<file path="src/rtl/if_stage.sv">
// Instruction-fetch stage: PC register, req/ack fetch from instruction memory,
// IF/ID pipeline register with decode stall, one-entry stall buffer and jump/branch redirect.
module if_stage #(
    parameter logic [31:0] RESET_PC = 32'h0000_0000
) (
    input  logic        clk,
    input  logic        rst_n,
    output logic        imem_req,
    output logic [31:0] imem_addr,
    input  logic        imem_ack,
    input  logic [31:0] imem_rdata,
    input  logic        stall,
    input  logic        jump,
    input  logic        branch_taken,
    output logic        id_valid,
    output logic [31:0] id_instr,
    output logic [31:0] id_pc4,
    output logic [5:0]  op
);

    typedef enum logic [1:0] {
        S_REQ  = 2'd0,
        S_HOLD = 2'd1,
        S_DROP = 2'd2
    } state_t;

    state_t      stateR, stateNext;
    logic        reqR;
    logic [31:0] pcR, pcNext;
    logic [31:0] redirPcR, redirPcNext;
    logic [31:0] bufInstrR, bufInstrNext;
    logic [31:0] bufPc4R, bufPc4Next;
    logic        idValidR, idValidNext;
    logic [31:0] idInstrR, idInstrNext;
    logic [31:0] idPc4R, idPc4Next;

    logic        fire;
    logic        redir;
    logic [31:0] target;
    logic [31:0] pcPlus4;

    function automatic logic [31:0] jumpTarget(input logic [31:0] pc4, input logic [31:0] instr);
        return {pc4[31:28], instr[25:0], 2'b00};
    endfunction

    function automatic logic [31:0] branchTarget(input logic [31:0] pc4, input logic [31:0] instr);
        return pc4 + {{14{instr[15]}}, instr[15:0], 2'b00};
    endfunction

    // A transfer needs the registered request, so a stale ack right after reset is ignored.
    assign fire    = reqR & imem_ack;
    assign redir   = idValidR & ~stall & (jump | branch_taken);
    assign target  = jump ? jumpTarget(idPc4R, idInstrR) : branchTarget(idPc4R, idInstrR);
    assign pcPlus4 = pcR + 32'd4;

    // Next-state and next-register logic for the fetch FSM and IF/ID.
    always_comb begin
        stateNext    = stateR;
        pcNext       = pcR;
        redirPcNext  = redirPcR;
        bufInstrNext = bufInstrR;
        bufPc4Next   = bufPc4R;
        idValidNext  = idValidR;
        idInstrNext  = idInstrR;
        idPc4Next    = idPc4R;
        case (stateR)
            S_REQ: begin
                if (redir) begin
                    idValidNext = 1'b0;
                    idInstrNext = 32'h0000_0000;
                    if (fire) begin
                        pcNext = target;
                    end else begin
                        redirPcNext = target;
                        stateNext   = S_DROP;
                    end
                end else if (fire) begin
                    pcNext = pcPlus4;
                    if (stall) begin
                        bufInstrNext = imem_rdata;
                        bufPc4Next   = pcPlus4;
                        stateNext    = S_HOLD;
                    end else begin
                        idValidNext = 1'b1;
                        idInstrNext = imem_rdata;
                        idPc4Next   = pcPlus4;
                    end
                end else begin
                    stateNext = S_REQ;
                end
            end
            S_HOLD: begin
                if (stall) begin
                    stateNext = S_HOLD;
                end else if (redir) begin
                    pcNext      = target;
                    idValidNext = 1'b0;
                    idInstrNext = 32'h0000_0000;
                    stateNext   = S_REQ;
                end else begin
                    idValidNext = 1'b1;
                    idInstrNext = bufInstrR;
                    idPc4Next   = bufPc4R;
                    stateNext   = S_REQ;
                end
            end
            S_DROP: begin
                // The wrong-path fetch must still complete before the address may change.
                if (fire) begin
                    pcNext    = redirPcR;
                    stateNext = S_REQ;
                end else begin
                    stateNext = S_DROP;
                end
            end
            default: begin
                stateNext = S_REQ;
            end
        endcase
    end

    // State and pipeline registers.
    always_ff @(posedge clk or negedge rst_n) begin
        if (!rst_n) begin
            stateR    <= S_REQ;
            reqR      <= 1'b0;
            pcR       <= RESET_PC;
            redirPcR  <= 32'h0000_0000;
            bufInstrR <= 32'h0000_0000;
            bufPc4R   <= 32'h0000_0000;
            idValidR  <= 1'b0;
            idInstrR  <= 32'h0000_0000;
            idPc4R    <= 32'h0000_0000;
        end else begin
            stateR    <= stateNext;
            reqR      <= (stateNext != S_HOLD);
            pcR       <= pcNext;
            redirPcR  <= redirPcNext;
            bufInstrR <= bufInstrNext;
            bufPc4R   <= bufPc4Next;
            idValidR  <= idValidNext;
            idInstrR  <= idInstrNext;
            idPc4R    <= idPc4Next;
        end
    end

    assign imem_req  = reqR;
    assign imem_addr = pcR;
    assign id_valid  = idValidR;
    assign id_instr  = idInstrR;
    assign id_pc4    = idPc4R;
    assign op        = idInstrR[31:26];

endmodule

</file>
<file path="config.mk">
export PLATFORM = ihp-sg13g2
export DESIGN_NAME = if_stage
export DESIGN_NICKNAME = d
export VERILOG_FILES = /design/src/rtl/if_stage.sv
export SDC_FILE = /design/constraint.sdc
export NUM_CORES = 1
export LEC_CHECK = 0
export BUFFER_PORTS_ARGS = -buffer_cell sg13g2_buf_2
export CORE_MARGIN = 24
export CORE_UTILIZATION = 50
export DETAILED_ROUTE_END_ITERATION = 8
export PLACE_DENSITY = 0.79
export SETUP_SLACK_MARGIN = 0.1
export SYNTH_ARGS = -nofsm -noshare
export SYNTH_HDL_FRONTEND = slang
export SYNTH_SLANG_ARGS = --single-unit
</file>
<file path="constraint.sdc">
create_clock -name clk -period 3.18 [get_ports clk]
set_clock_uncertainty 0.2 [all_clocks]
set_input_delay 0.318 -clock clk [delete_from_list [all_inputs] [get_ports clk]]
set_output_delay 0.318 -clock clk [all_outputs]
set_load 0.02 [all_outputs]
</file>
<file path="ihp-sg13g2_excerpts/config.mk">
# From ihp-sg13g2/config.mk (excerpt)
# The design's config.mk overrides what is set with ?=.
export DONT_USE_CELLS += \
sg13g2_lgcp_1 \
sg13g2_sighold \
sg13g2_slgcp_1 \
sg13g2_dfrbp_2
export IO_PLACER_V ?= Metal2
export IO_PLACER_H ?= Metal3
export CORE_MARGIN ?= 17.5
export PLACE_DENSITY ?= 0.65
export MIN_ROUTING_LAYER    ?= Metal2
export MAX_ROUTING_LAYER    ?= Metal5
</file>
<file path="ihp-sg13g2_excerpts/tech.lef">
# From ihp-sg13g2/lef/sg13g2_tech.lef (excerpt)
LAYER Metal1
  TYPE ROUTING ;
  DIRECTION HORIZONTAL ;
  PITCH 0.42 ;
  WIDTH 0.16 ;
END Metal1
LAYER Metal2
  TYPE ROUTING ;
  DIRECTION VERTICAL ;
  PITCH 0.48 ;
  WIDTH 0.20 ;
END Metal2
LAYER Metal3
  TYPE ROUTING ;
  DIRECTION HORIZONTAL ;
  PITCH 0.42 ;
  WIDTH 0.20 ;
END Metal3
LAYER Metal4
  TYPE ROUTING ;
  DIRECTION VERTICAL ;
  PITCH 0.48 ;
  WIDTH 0.20 ;
END Metal4
LAYER Metal5
  TYPE ROUTING ;
  DIRECTION HORIZONTAL ;
  PITCH 0.42 ;
  WIDTH 0.20 ;
END Metal5
# From ihp-sg13g2/lef/sg13g2_stdcell.lef (excerpt)
SITE CoreSite
  CLASS CORE ;
  SIZE 0.48 BY 3.78 ;
END CoreSite
</file>
<file path="ihp-sg13g2_excerpts/setRC.tcl">
# From ihp-sg13g2/setRC.tcl (excerpt)
# kohm/um and pF/um, for estimates until the routed wires are extracted.
set_layer_rc -layer Metal2 -resistance 2.53519E-03 -capacitance 1.69121E-04
set_layer_rc -layer Metal3 -resistance 1.54329E-03 -capacitance 1.82832E-04
set_layer_rc -layer Metal4 -resistance 6.31424E-04 -capacitance 1.66454E-04
set_layer_rc -layer Metal5 -resistance 6.84051E-04 -capacitance 8.57431E-05
set_wire_rc -signal -resistance 2.07259E-03 -capacitance 1.73072E-04
set_wire_rc -clock -resistance 2.48603E-03 -capacitance 1.44812E-04
</file>
<file path="ihp-sg13g2_excerpts/cells.lib">
/* Excerpt of the cell library that the flow read, with its values unchanged. Cells: for some kinds
   of gate, the type with the most total area after synthesis. Some cells of the worst setup path
   after synthesis are included. Some of that path's arcs have their delay table, with only the
   index points near the path's slews and loads. Everything else is left out. */
/* ihp-sg13g2/lib/sg13g2_stdcell_typ_1p20V_25C.lib */
library (sg13g2_stdcell_typ_1p20V_25C) {
  delay_model : table_lookup;
  capacitive_load_unit (1,pf);
  leakage_power_unit : "1pW";
  time_unit : "1ns";
  voltage_unit : "1V";
  nom_temperature : 25;
  nom_voltage : 1.2;
  operating_conditions (sg13g2_stdcell_typ_1p20V_25C) {
    process : 1;
    temperature : 25;
    voltage : 1.2;
  }
  lu_table_template (TIMING_DELAY_7x7ds1) {
    variable_1 : input_net_transition;
    variable_2 : total_output_net_capacitance;
  }
  cell (sg13g2_buf_4) {
    area : 14.5152;
    pin (X) {
      direction : "output";
      function : "A";
      timing () {
        related_pin : "A";
        timing_sense : positive_unate;
        timing_type : combinational;
        cell_fall (TIMING_DELAY_7x7ds1) {
          index_1 ("0.0186, 0.0966");
          index_2 ("0.001, 0.0936");
          values ( \
            "0.0624446, 0.126646", \
            "0.0998451, 0.165055" \
          );
        }
      }
    }
    pin (A) {
      direction : "input";
      capacitance : 0.00370215;
    }
  }
  cell (sg13g2_dfrbpq_1) {
    area : 48.9888;
    cell_leakage_power : 510.516;
    pin (Q) {
      direction : "output";
      function : "IQ";
      timing () {
        related_pin : "CLK";
        timing_sense : non_unate;
        timing_type : rising_edge;
        cell_rise (TIMING_DELAY_7x7ds1) {
          index_1 ("0.0186, 0.0966");
          index_2 ("0.001, 0.0234, 0.039");
          values ( \
            "0.156312, 0.221556, 0.264872", \
            "0.193883, 0.259702, 0.303134" \
          );
        }
      }
    }
    pin (CLK) {
      direction : "input";
      capacitance : 0.00276968;
    }
    pin (D) {
      direction : "input";
      capacitance : 0.00141962;
    }
    pin (RESET_B) {
      direction : "input";
      capacitance : 0.00508666;
    }
    ff (IQ,IQN) {
      clear : "RESET_B'";
      clocked_on : "CLK";
      next_state : "D";
    }
  }
  cell (sg13g2_inv_2) {
    area : 7.2576;
    pin (Y) {
      direction : "output";
      function : "!(A)";
      timing () {
        related_pin : "A";
        timing_sense : negative_unate;
        timing_type : combinational;
        cell_fall (TIMING_DELAY_7x7ds1) {
          index_1 ("0.0186, 0.0966, 0.174");
          index_2 ("0.001, 0.0468, 0.078");
          values ( \
            "0.0173028, 0.0716669, 0.106156", \
            "0.0342181, 0.117249, 0.15504", \
            "0.0429622, 0.15119, 0.195612" \
          );
        }
      }
    }
    pin (A) {
      direction : "input";
      capacitance : 0.00567488;
    }
  }
  cell (sg13g2_mux2_1) {
    area : 18.144;
    cell_leakage_power : 246.339;
    pin (X) {
      direction : "output";
      function : "(!S*A0)+(S*A1)";
    }
    pin (A0) {
      direction : "input";
      capacitance : 0.00278055;
    }
    pin (A1) {
      direction : "input";
      capacitance : 0.00288461;
    }
    pin (S) {
      direction : "input";
      capacitance : 0.00505031;
    }
  }
  cell (sg13g2_nand4_1) {
    area : 10.8864;
    pin (Y) {
      direction : "output";
      function : "!(A*B*C*D)";
      timing () {
        related_pin : "D";
        timing_sense : negative_unate;
        timing_type : combinational;
        cell_fall (TIMING_DELAY_7x7ds1) {
          index_1 ("0.0186, 0.0966");
          index_2 ("0.001, 0.0234");
          values ( \
            "0.0829563, 0.26089", \
            "0.108794, 0.289985" \
          );
        }
      }
    }
    pin (A) {
      direction : "input";
      capacitance : 0.00287103;
    }
    pin (B) {
      direction : "input";
      capacitance : 0.00301034;
    }
    pin (C) {
      direction : "input";
      capacitance : 0.00302907;
    }
    pin (D) {
      direction : "input";
      capacitance : 0.00299934;
    }
  }
  cell (sg13g2_nor4_2) {
    area : 21.7728;
    pin (Y) {
      direction : "output";
      function : "!(A+B+C+D)";
      timing () {
        related_pin : "D";
        timing_sense : negative_unate;
        timing_type : combinational;
        cell_rise (TIMING_DELAY_7x7ds1) {
          index_1 ("0.174, 0.3294");
          index_2 ("0.001, 0.0468, 0.078");
          values ( \
            "0.10441, 0.392836, 0.578081", \
            "0.129409, 0.45039, 0.636735" \
          );
        }
      }
    }
    pin (A) {
      direction : "input";
      capacitance : 0.00575888;
    }
    pin (B) {
      direction : "input";
      capacitance : 0.00571716;
    }
    pin (C) {
      direction : "input";
      capacitance : 0.00567206;
    }
    pin (D) {
      direction : "input";
      capacitance : 0.00553397;
    }
  }
  cell (sg13g2_o21ai_1) {
    area : 9.072;
    cell_leakage_power : 126.64;
    pin (Y) {
      direction : "output";
      function : "!((A1+A2)*B1)";
    }
    pin (A1) {
      direction : "input";
      capacitance : 0.00337155;
    }
    pin (A2) {
      direction : "input";
      capacitance : 0.0033406;
    }
    pin (B1) {
      direction : "input";
      capacitance : 0.00320963;
    }
  }
  cell (sg13g2_xnor2_1) {
    area : 14.5152;
    pin (Y) {
      direction : "output";
      function : "!(A^B)";
      timing () {
        related_pin : "B";
        timing_sense : non_unate;
        timing_type : combinational;
        cell_rise (TIMING_DELAY_7x7ds1) {
          index_1 ("0.0186, 0.0966, 0.174");
          index_2 ("0.001, 0.0234");
          values ( \
            "0.04714, 0.18021", \
            "0.0754391, 0.216223", \
            "0.0931871, 0.250497" \
          );
        }
      }
    }
    pin (A) {
      direction : "input";
      capacitance : 0.00562179;
    }
    pin (B) {
      direction : "input";
      capacitance : 0.00508831;
    }
  }
}
</file>
Word-level counts from Yosys, hierarchy flattened

Index checks and enable logic that the tools add are counted.

Register bits after elaboration: 196
Output and inout bits: 104

Add/subtract/negate cells: 2
Reductions and logical operators: 8
Equality and inequality tests: 12
Bitwise logic cells: 7
Muxes and demuxes: 33

Operator list:

| operator              | number |
|---|---|
| $mux 32               | 17 |
| $pmux 32 s2           | 2 |
| $pmux 32 s3           | 1 |
| $add 32x3->32 const B | 1 |
| $add 32x32->32        | 1 |
| $ne 2x2->1 const B    | 7 |
| $mux 2                | 5 |
| $reduce_and 4->1      | 2 |
| $mux 1                | 6 |
| $ne 3x3->1 const B    | 2 |
| $pmux 2 s3            | 1 |
| $reduce_and 6->1      | 1 |
| $reduce_and 5->1      | 1 |
| $and 1x1->1           | 3 |
| $not 1->1             | 3 |
| $reduce_and 3->1      | 1 |
| $reduce_bool 3->1     | 1 |
| $eq 2x1->1 const B    | 1 |
| $eq 2x2->1 const B    | 1 |
| $logic_not 2->1       | 1 |
| $ne 2x1->1 const B    | 1 |
| $pmux 1 s2            | 1 |
| $reduce_bool 2->1     | 1 |
| $or 1x1->1            | 1 |

Logic depth before layout (Yosys ltp)

Word-level depth: 6
Gate-level depth with buffers: 12

Worst setup path after synthesis

Ideal clock, no wire load.

Path kind: register to register
Start point: register pcR[3] (netlist: imem_addr[3])
End point: register pcR[29] (netlist: imem_addr[29])
Path slack: 0.917 ns
Data required time: 2.863 ns
Cell stages (with the launch flop): 13
Clock period less this slack: 2.263 ns
Path buffers: 2
Arrival: 1.945 ns
Cell sequence: dfrbpq_1 buf_8 nand4_1 buf_4 nor3_2 nand4_1 nor4_2 nand3_1 xnor2_1 inv_2 a221oi_1 nand3_1 and3_1

Longest elaborated chain between the ends: 4

Ends and longest elaborated chain:

| item                   | line | text |
|---|---|---|
| start, declared        | 29   | `logic [31:0] pcR, pcNext;` |
| start signal, assigned | 137  | `pcR <= pcNext;` |
| $add 32x3->32          | 54   | `assign pcPlus4 = pcR + 32'd4;` |
| $mux 32                | 77   | `end else if (fire) begin` |
| $mux 32                | 68   | `if (redir) begin` |
| $pmux 32 s3            | 66   | `case (stateR)` |

Every way passes these cells. The select of a mux whose other input is x is not followed.
A chain may end at the register's enable or synchronous reset.

Final worst setup path

Start point: register idPc4R[20] (netlist: id_pc4[20])
End point: register redirPcR[29]

Longest elaborated chain between the ends: 2

Ends and longest elaborated chain:

| item                   | line | text |
|---|---|---|
| start, declared        | 35   | `logic [31:0] idPc4R, idPc4Next;` |
| start signal, assigned | 143  | `idPc4R <= idPc4Next;` |
| $add 32x32->32         | 47   | `return pc4 + {{14{instr[15]}}, instr[15:0], 2'b00};` |
| $mux 32                | 53   | `assign target = jump ? jumpTarget(idPc4R, idInstrR) : branchTarget(idPc4R, idInstrR);` |
| end signal, assigned   | 138  | `redirPcR <= redirPcNext;` |
| end, declared          | 30   | `logic [31:0] redirPcR, redirPcNext;` |

Every way passes these cells.

Use of the excerpt's cells after synthesis

Instances and area:

| cell type        | number | area (um2) |
|---|---|---|
| dfrbpq_1         | 196    | 9601.8 |
| mux2_1           | 89     | 1614.8 |
| o21ai_1          | 107    | 970.7 |
| xnor2_1          | 62     | 899.9 |
| nand4_1          | 13     | 141.5 |
| nor4_2           | 2      | 43.5 |
| buf_4            | 1      | 14.5 |
| inv_2            | 1      | 7.3 |
| other types (24) | 854    | 7369.7 |
| all cells        | 1325   | 20663.8 |

Worst setup path after synthesis, arc by arc

Ideal clock, no wire load.

Path kind: register to register
Clock arrival at the launching flip-flop: 0.0000 ns

Arcs:

| cell type | timing arc | transitions  | slew at the input (ns) | load (pF) | arc delay (ns) | arrival at the output (ns) |
|---|---|---|---|---|---|---|
| dfrbpq_1  | CLK -> Q   | rise -> rise | 0.0000                 | 0.0287    | 0.2272         | 0.2272 |
| buf_8     | A -> X     | rise -> rise | 0.1244                 | 0.0207    | 0.1104         | 0.3376 |
| nand4_1   | D -> Y     | rise -> fall | 0.0288                 | 0.0036    | 0.1066         | 0.4442 |
| buf_4     | A -> X     | fall -> fall | 0.0918                 | 0.0198    | 0.1108         | 0.5550 |
| nor3_2    | A -> Y     | fall -> rise | 0.0324                 | 0.0260    | 0.1861         | 0.7411 |
| nand4_1   | B -> Y     | rise -> fall | 0.1990                 | 0.0156    | 0.2503         | 0.9914 |
| nor4_2    | D -> Y     | fall -> rise | 0.2164                 | 0.0148    | 0.2006         | 1.1921 |
| nand3_1   | C -> Y     | rise -> fall | 0.2037                 | 0.0101    | 0.1673         | 1.3594 |
| xnor2_1   | B -> Y     | fall -> rise | 0.1240                 | 0.0124    | 0.1564         | 1.5158 |
| inv_2     | A -> Y     | rise -> fall | 0.1428                 | 0.0030    | 0.0436         | 1.5594 |
| a221oi_1  | B2 -> Y    | fall -> rise | 0.0305                 | 0.0093    | 0.1854         | 1.7448 |
| nand3_1   | C -> Y     | rise -> fall | 0.1845                 | 0.0025    | 0.1114         | 1.8562 |
| and3_1    | B -> X     | fall -> fall | 0.0660                 | 0.0014    | 0.0892         | 1.9454 |

Arrival: 1.9454 ns
Data required time: 2.8626 ns
Path slack: 0.9172 ns

==> summary by stage <==
Worst hold path
The worst hold path belongs to the class primary input to flip-flop.

Logic synthesis
The post-synthesis compound-gate area fraction was 0.1543. The share of synthesized area in the top cell type comes to 0.4647. The dominant synthesized flop cell is dfrbpq_1. The synthesized area divided by synthesized cell count is 15.60 um^2. The biggest area contributor in the post-synthesis netlist is dfrbpq_1. The synthesized netlist occupies a cell area of 20670 um^2. Of the total synthesized cell area, the portion taken by AND, OR, NAND and NOR gates is 0.1822. Yosys attributes the largest share of cell area to dfrbpq_1 (46%), mux2_1 (7.8%), o21ai_1 (4.7%). By count the netlist is led by dfrbpq_1 (196), nand2_1 (128), nor2_1 (117).

The dominant cell by count in the synthesized netlist is dfrbpq_1. The multiplexer area fraction after synthesis is 0.07815. The flop and latch count out of synthesis is 196. The share of the Yosys chip area taken by registers is 0.4647. The number of nets handed over by synthesis was 1363. The Yosys warning count is 1.

By area, the combinational part of the netlist is dominated by simple AND/OR/NAND/NOR gates. The number of different library cells used by synthesis comes to 32. The count of mapped cells out of synthesis is 1325. Of the total synthesized cell area, the portion taken by XOR and XNOR cells is 0.05128.

GRT
The number of global-route vias before repair is 10553. Entering global routing, the biggest net connects 17 pins. The global-route wire length before repair is 74520 um. In the global route stage, overall resource usage came out at 0.1015. For this run the aggregate overflow at the end of global routing stands at 0.

The number of antenna violations at the first check in global routing is 0.

Place
The count of buffers from port buffering is 141. The half-perimeter wire length after detailed placement is 37940 um. The final RePlAce weighted congestion is 0.5205.

Once placement completed, the tool counted placed cells totaling 1494.

Drt
The detailed-route wire length is 49000 um. The number of iterations in the first detailed-routing pass is 5. The residual DRC count is 0. The residual antenna-violating net count after detailed routing is 0.

The detailed-routed wire length on Metal4 is 2847 um. The total Metal3 wirelength after detailed routing is 21430 um. In this run, the number of DRC markers left after iteration 0 of detailed routing was 587. The detailed router put a total of 24680 um of wire on Metal2.

Dividing the detail-routed wire length by the instance count gives 30.93 um. In the routed layout, each cell is associated on average with a via count of 6.622. The detailed router placed 10489 vias in this run.

Die
The well-tap cell count is 0. After floorplanning, the core was sized to cover 40680 um^2. The number of rows created at floorplan is 53. For this configuration, the core starts out at a cell density of 0.5081. The die covers 63150 um^2. The number of top-level design ports is 142. The vertical die dimension is 251.3 um. The die width is 251.3 um.

STA
In the finished design, the share of the clock period the worst path needs comes to 0.8669. The final setup violation count is 0. Counting I/O delays and the setup requirement, the final critical path takes 2757 ps. The number of max-fanout violations in the final report is 1. For this run, the top clock speed supported by timing is 362.7 MHz.

The final hold violation count is 0. The minimum hold slack is 67.27 ps. Setup repair after global routing left no endpoint under its margin. At the pin with the least slew margin, the transition time is 533.3 ps. The total negative slack is 0 ps.

The worst pin sits at a relative slew slack of 0.7873. The max-slew violation total from the final report came to 0.

Finish
Registers take 9602 um^2. Relative to the synthesized area, the layout overhead comes to 17.24%. The count of antenna diodes in the layout is 0. The number of fill cells in the layout is 2097. The final cell count without fillers is 1584. In the final layout, the share of cells above drive strength 1 is 0.1275.

The multi-input combinational cells in the finished layout cover a total of 9631 um^2. After the last flow step, the layout net total stands at 1620.

Power and ir drop
VDD sags by at most 8.249 mV. For this design the ratio of total power to cell area is 479.0 nW/um^2. The static leakage is 1191 nW.

Clocking
The register clock-pin slew on the reported worst setup and hold paths is 30 ps. The H-tree generated during clock tree synthesis spans 5 levels. Clock tree synthesis inserted a total of 49 buffers.

The latest clock arrival within the worst-skew pair is 380 ps. The root buffer selected by CTS is buf_8. The maximum buffer depth of the clock tree is 3. The clock net in this run drives a total of 196 sinks. TritonCTS built the clock tree.

Critical path
The data required time of the critical path is 3240 ps. The critical path in this run is classified as flip-flop to flip-flop. The kind of end point of the critical path is a flip-flop. At the worst endpoint, the arrival time is 2820 ps. The maximum fanout along the worst path is 8.

STA classifies the critical path startpoint as a flip-flop.

Flow run
The tool flagged a number of max-cap violations equal to 0.

Status
The flow ran to the end, but the final reports show violations. The checks that failed: max-fanout violations.
## critical path: stages (launching register included)
cell	delay, ps
dfrbpq_1	190
buf_1	160
nor3_1	240
nand3b_1	250
a221oi_1	370
nand2_1	110
a221oi_1	250
or3_1	150
o21ai_1	180
mux2_1	230
mux2_1	180
a21o_1	100
## final cells by class
type	count	area share
multi-input cells	915	0.3975
clock buffers	49	0.06208
clock inverters	4	0.0008986
inverters	94	0.02119
repair buffers	326	0.1221
flip-flops and latches	196	0.3963
## cells in the final DEF (no fill, tap or decap), types with 13 or more instances in the layout
master	Yosys	layout
dfrbpq_1	196	196
buf_2	5	147
buf_1	112	144
nand2_1	128	128
nor2_1	117	117
o21ai_1	107	107
a21oi_1	105	105
inv_1	93	97
mux2_1	89	89
xnor2_1	62	62
a22oi_1	59	59
nand3_1	39	39
buf_8	2	34
dlygate4sd3_1	0	34
nor3_1	31	31
a221oi_1	30	30
nor2b_1	16	16
buf_16	0	16
nand2b_1	15	15
a21o_1	15	15
or3_1	15	15
and2_1	14	14
nand4_1	13	13
## sequential cells by signal, summed over array words and instances, names as in the netlist
name,flops
id_valid,1
stateR,2
id_instr,32
imem_addr,32
imem_req,1
bufPc4R,32
bufInstrR,32
id_pc4,32
redirPcR,32
## power by group
| group | internal (mW) | switching (mW) |
|---|---|---|
| Combinational | 1.54 | 2.35 |
| Clock | 1.50 | 0.781 |
| Sequential | 4.80 | 0.639 |
## final timing paths
path / start / endpoint / slack (ps) / cells past startpoint
max in group asynchronous: rst_n / bufInstrR[30]$_DFFE_PN0P_ / 1410 / 6
min in group asynchronous: rst_n / redirPcR[13]$_DFFE_PN0P_ / 370 / 2
worst min-delay path: imem_ack / stateR[1]$_DFF_PN0_ / 70 / 4
worst min register to register: redirPcR[16]$_DFFE_PN0P_ / redirPcR[16]$_DFFE_PN0P_ / 90 / 2
worst max-delay path: id_pc4[20]$_DFFE_PN0P_ / redirPcR[29]$_DFFE_PN0P_ / 420 / 11
worst max register to register: id_pc4[20]$_DFFE_PN0P_ / redirPcR[29]$_DFFE_PN0P_ / 420 / 11
## per-layer routing
layer | part of all wire | up-vias | track usage
Metal4 | 0.058 | 5 | 0.003895
Metal5 | 0.00092 | - | 0
Metal3 | 0.44 | 427 | 0.1604
Metal1 | - | 5216 | -
Metal2 | 0.50 | 4841 | 0.2517
## through the flow
stage / cell area, um^2 / setup slack, ps / utilization / power [mW]
final: 24230 / 423.3 / 0.5957 / 11.61
after global routing: 24230 / 231.5 / 0.5957 / 12.18
after CTS: 24190 / 383.1 / 0.5947 / 11.59
after detailed placement: 22110 / 384.6 / 0.5436 / 9.277
after global placement: 22110 / 547.0 / 0.5436 / 9.134
after floorplan: 20670 / 917.2 / - / 7.886
## cell families after synthesis
family / Yosys count
xor+xnor: 73
simple gates: 437
buf+inv: 214
flops: 196
compound gates: 316
mux: 89
## repair_timing
| action | 4_1_cts | 5_1_grt |
|---|---|---|
| setup buffers | 0 | 3 |
| endpoints found under the setup margin | 0 | 1 |
| gates resized for setup | 0 | 0 |
| endpoints found under the hold margin | 41 | 0 |
| hold buffers | 34 | 0 |
Note: power is estimated with default switching activity, not from simulation.
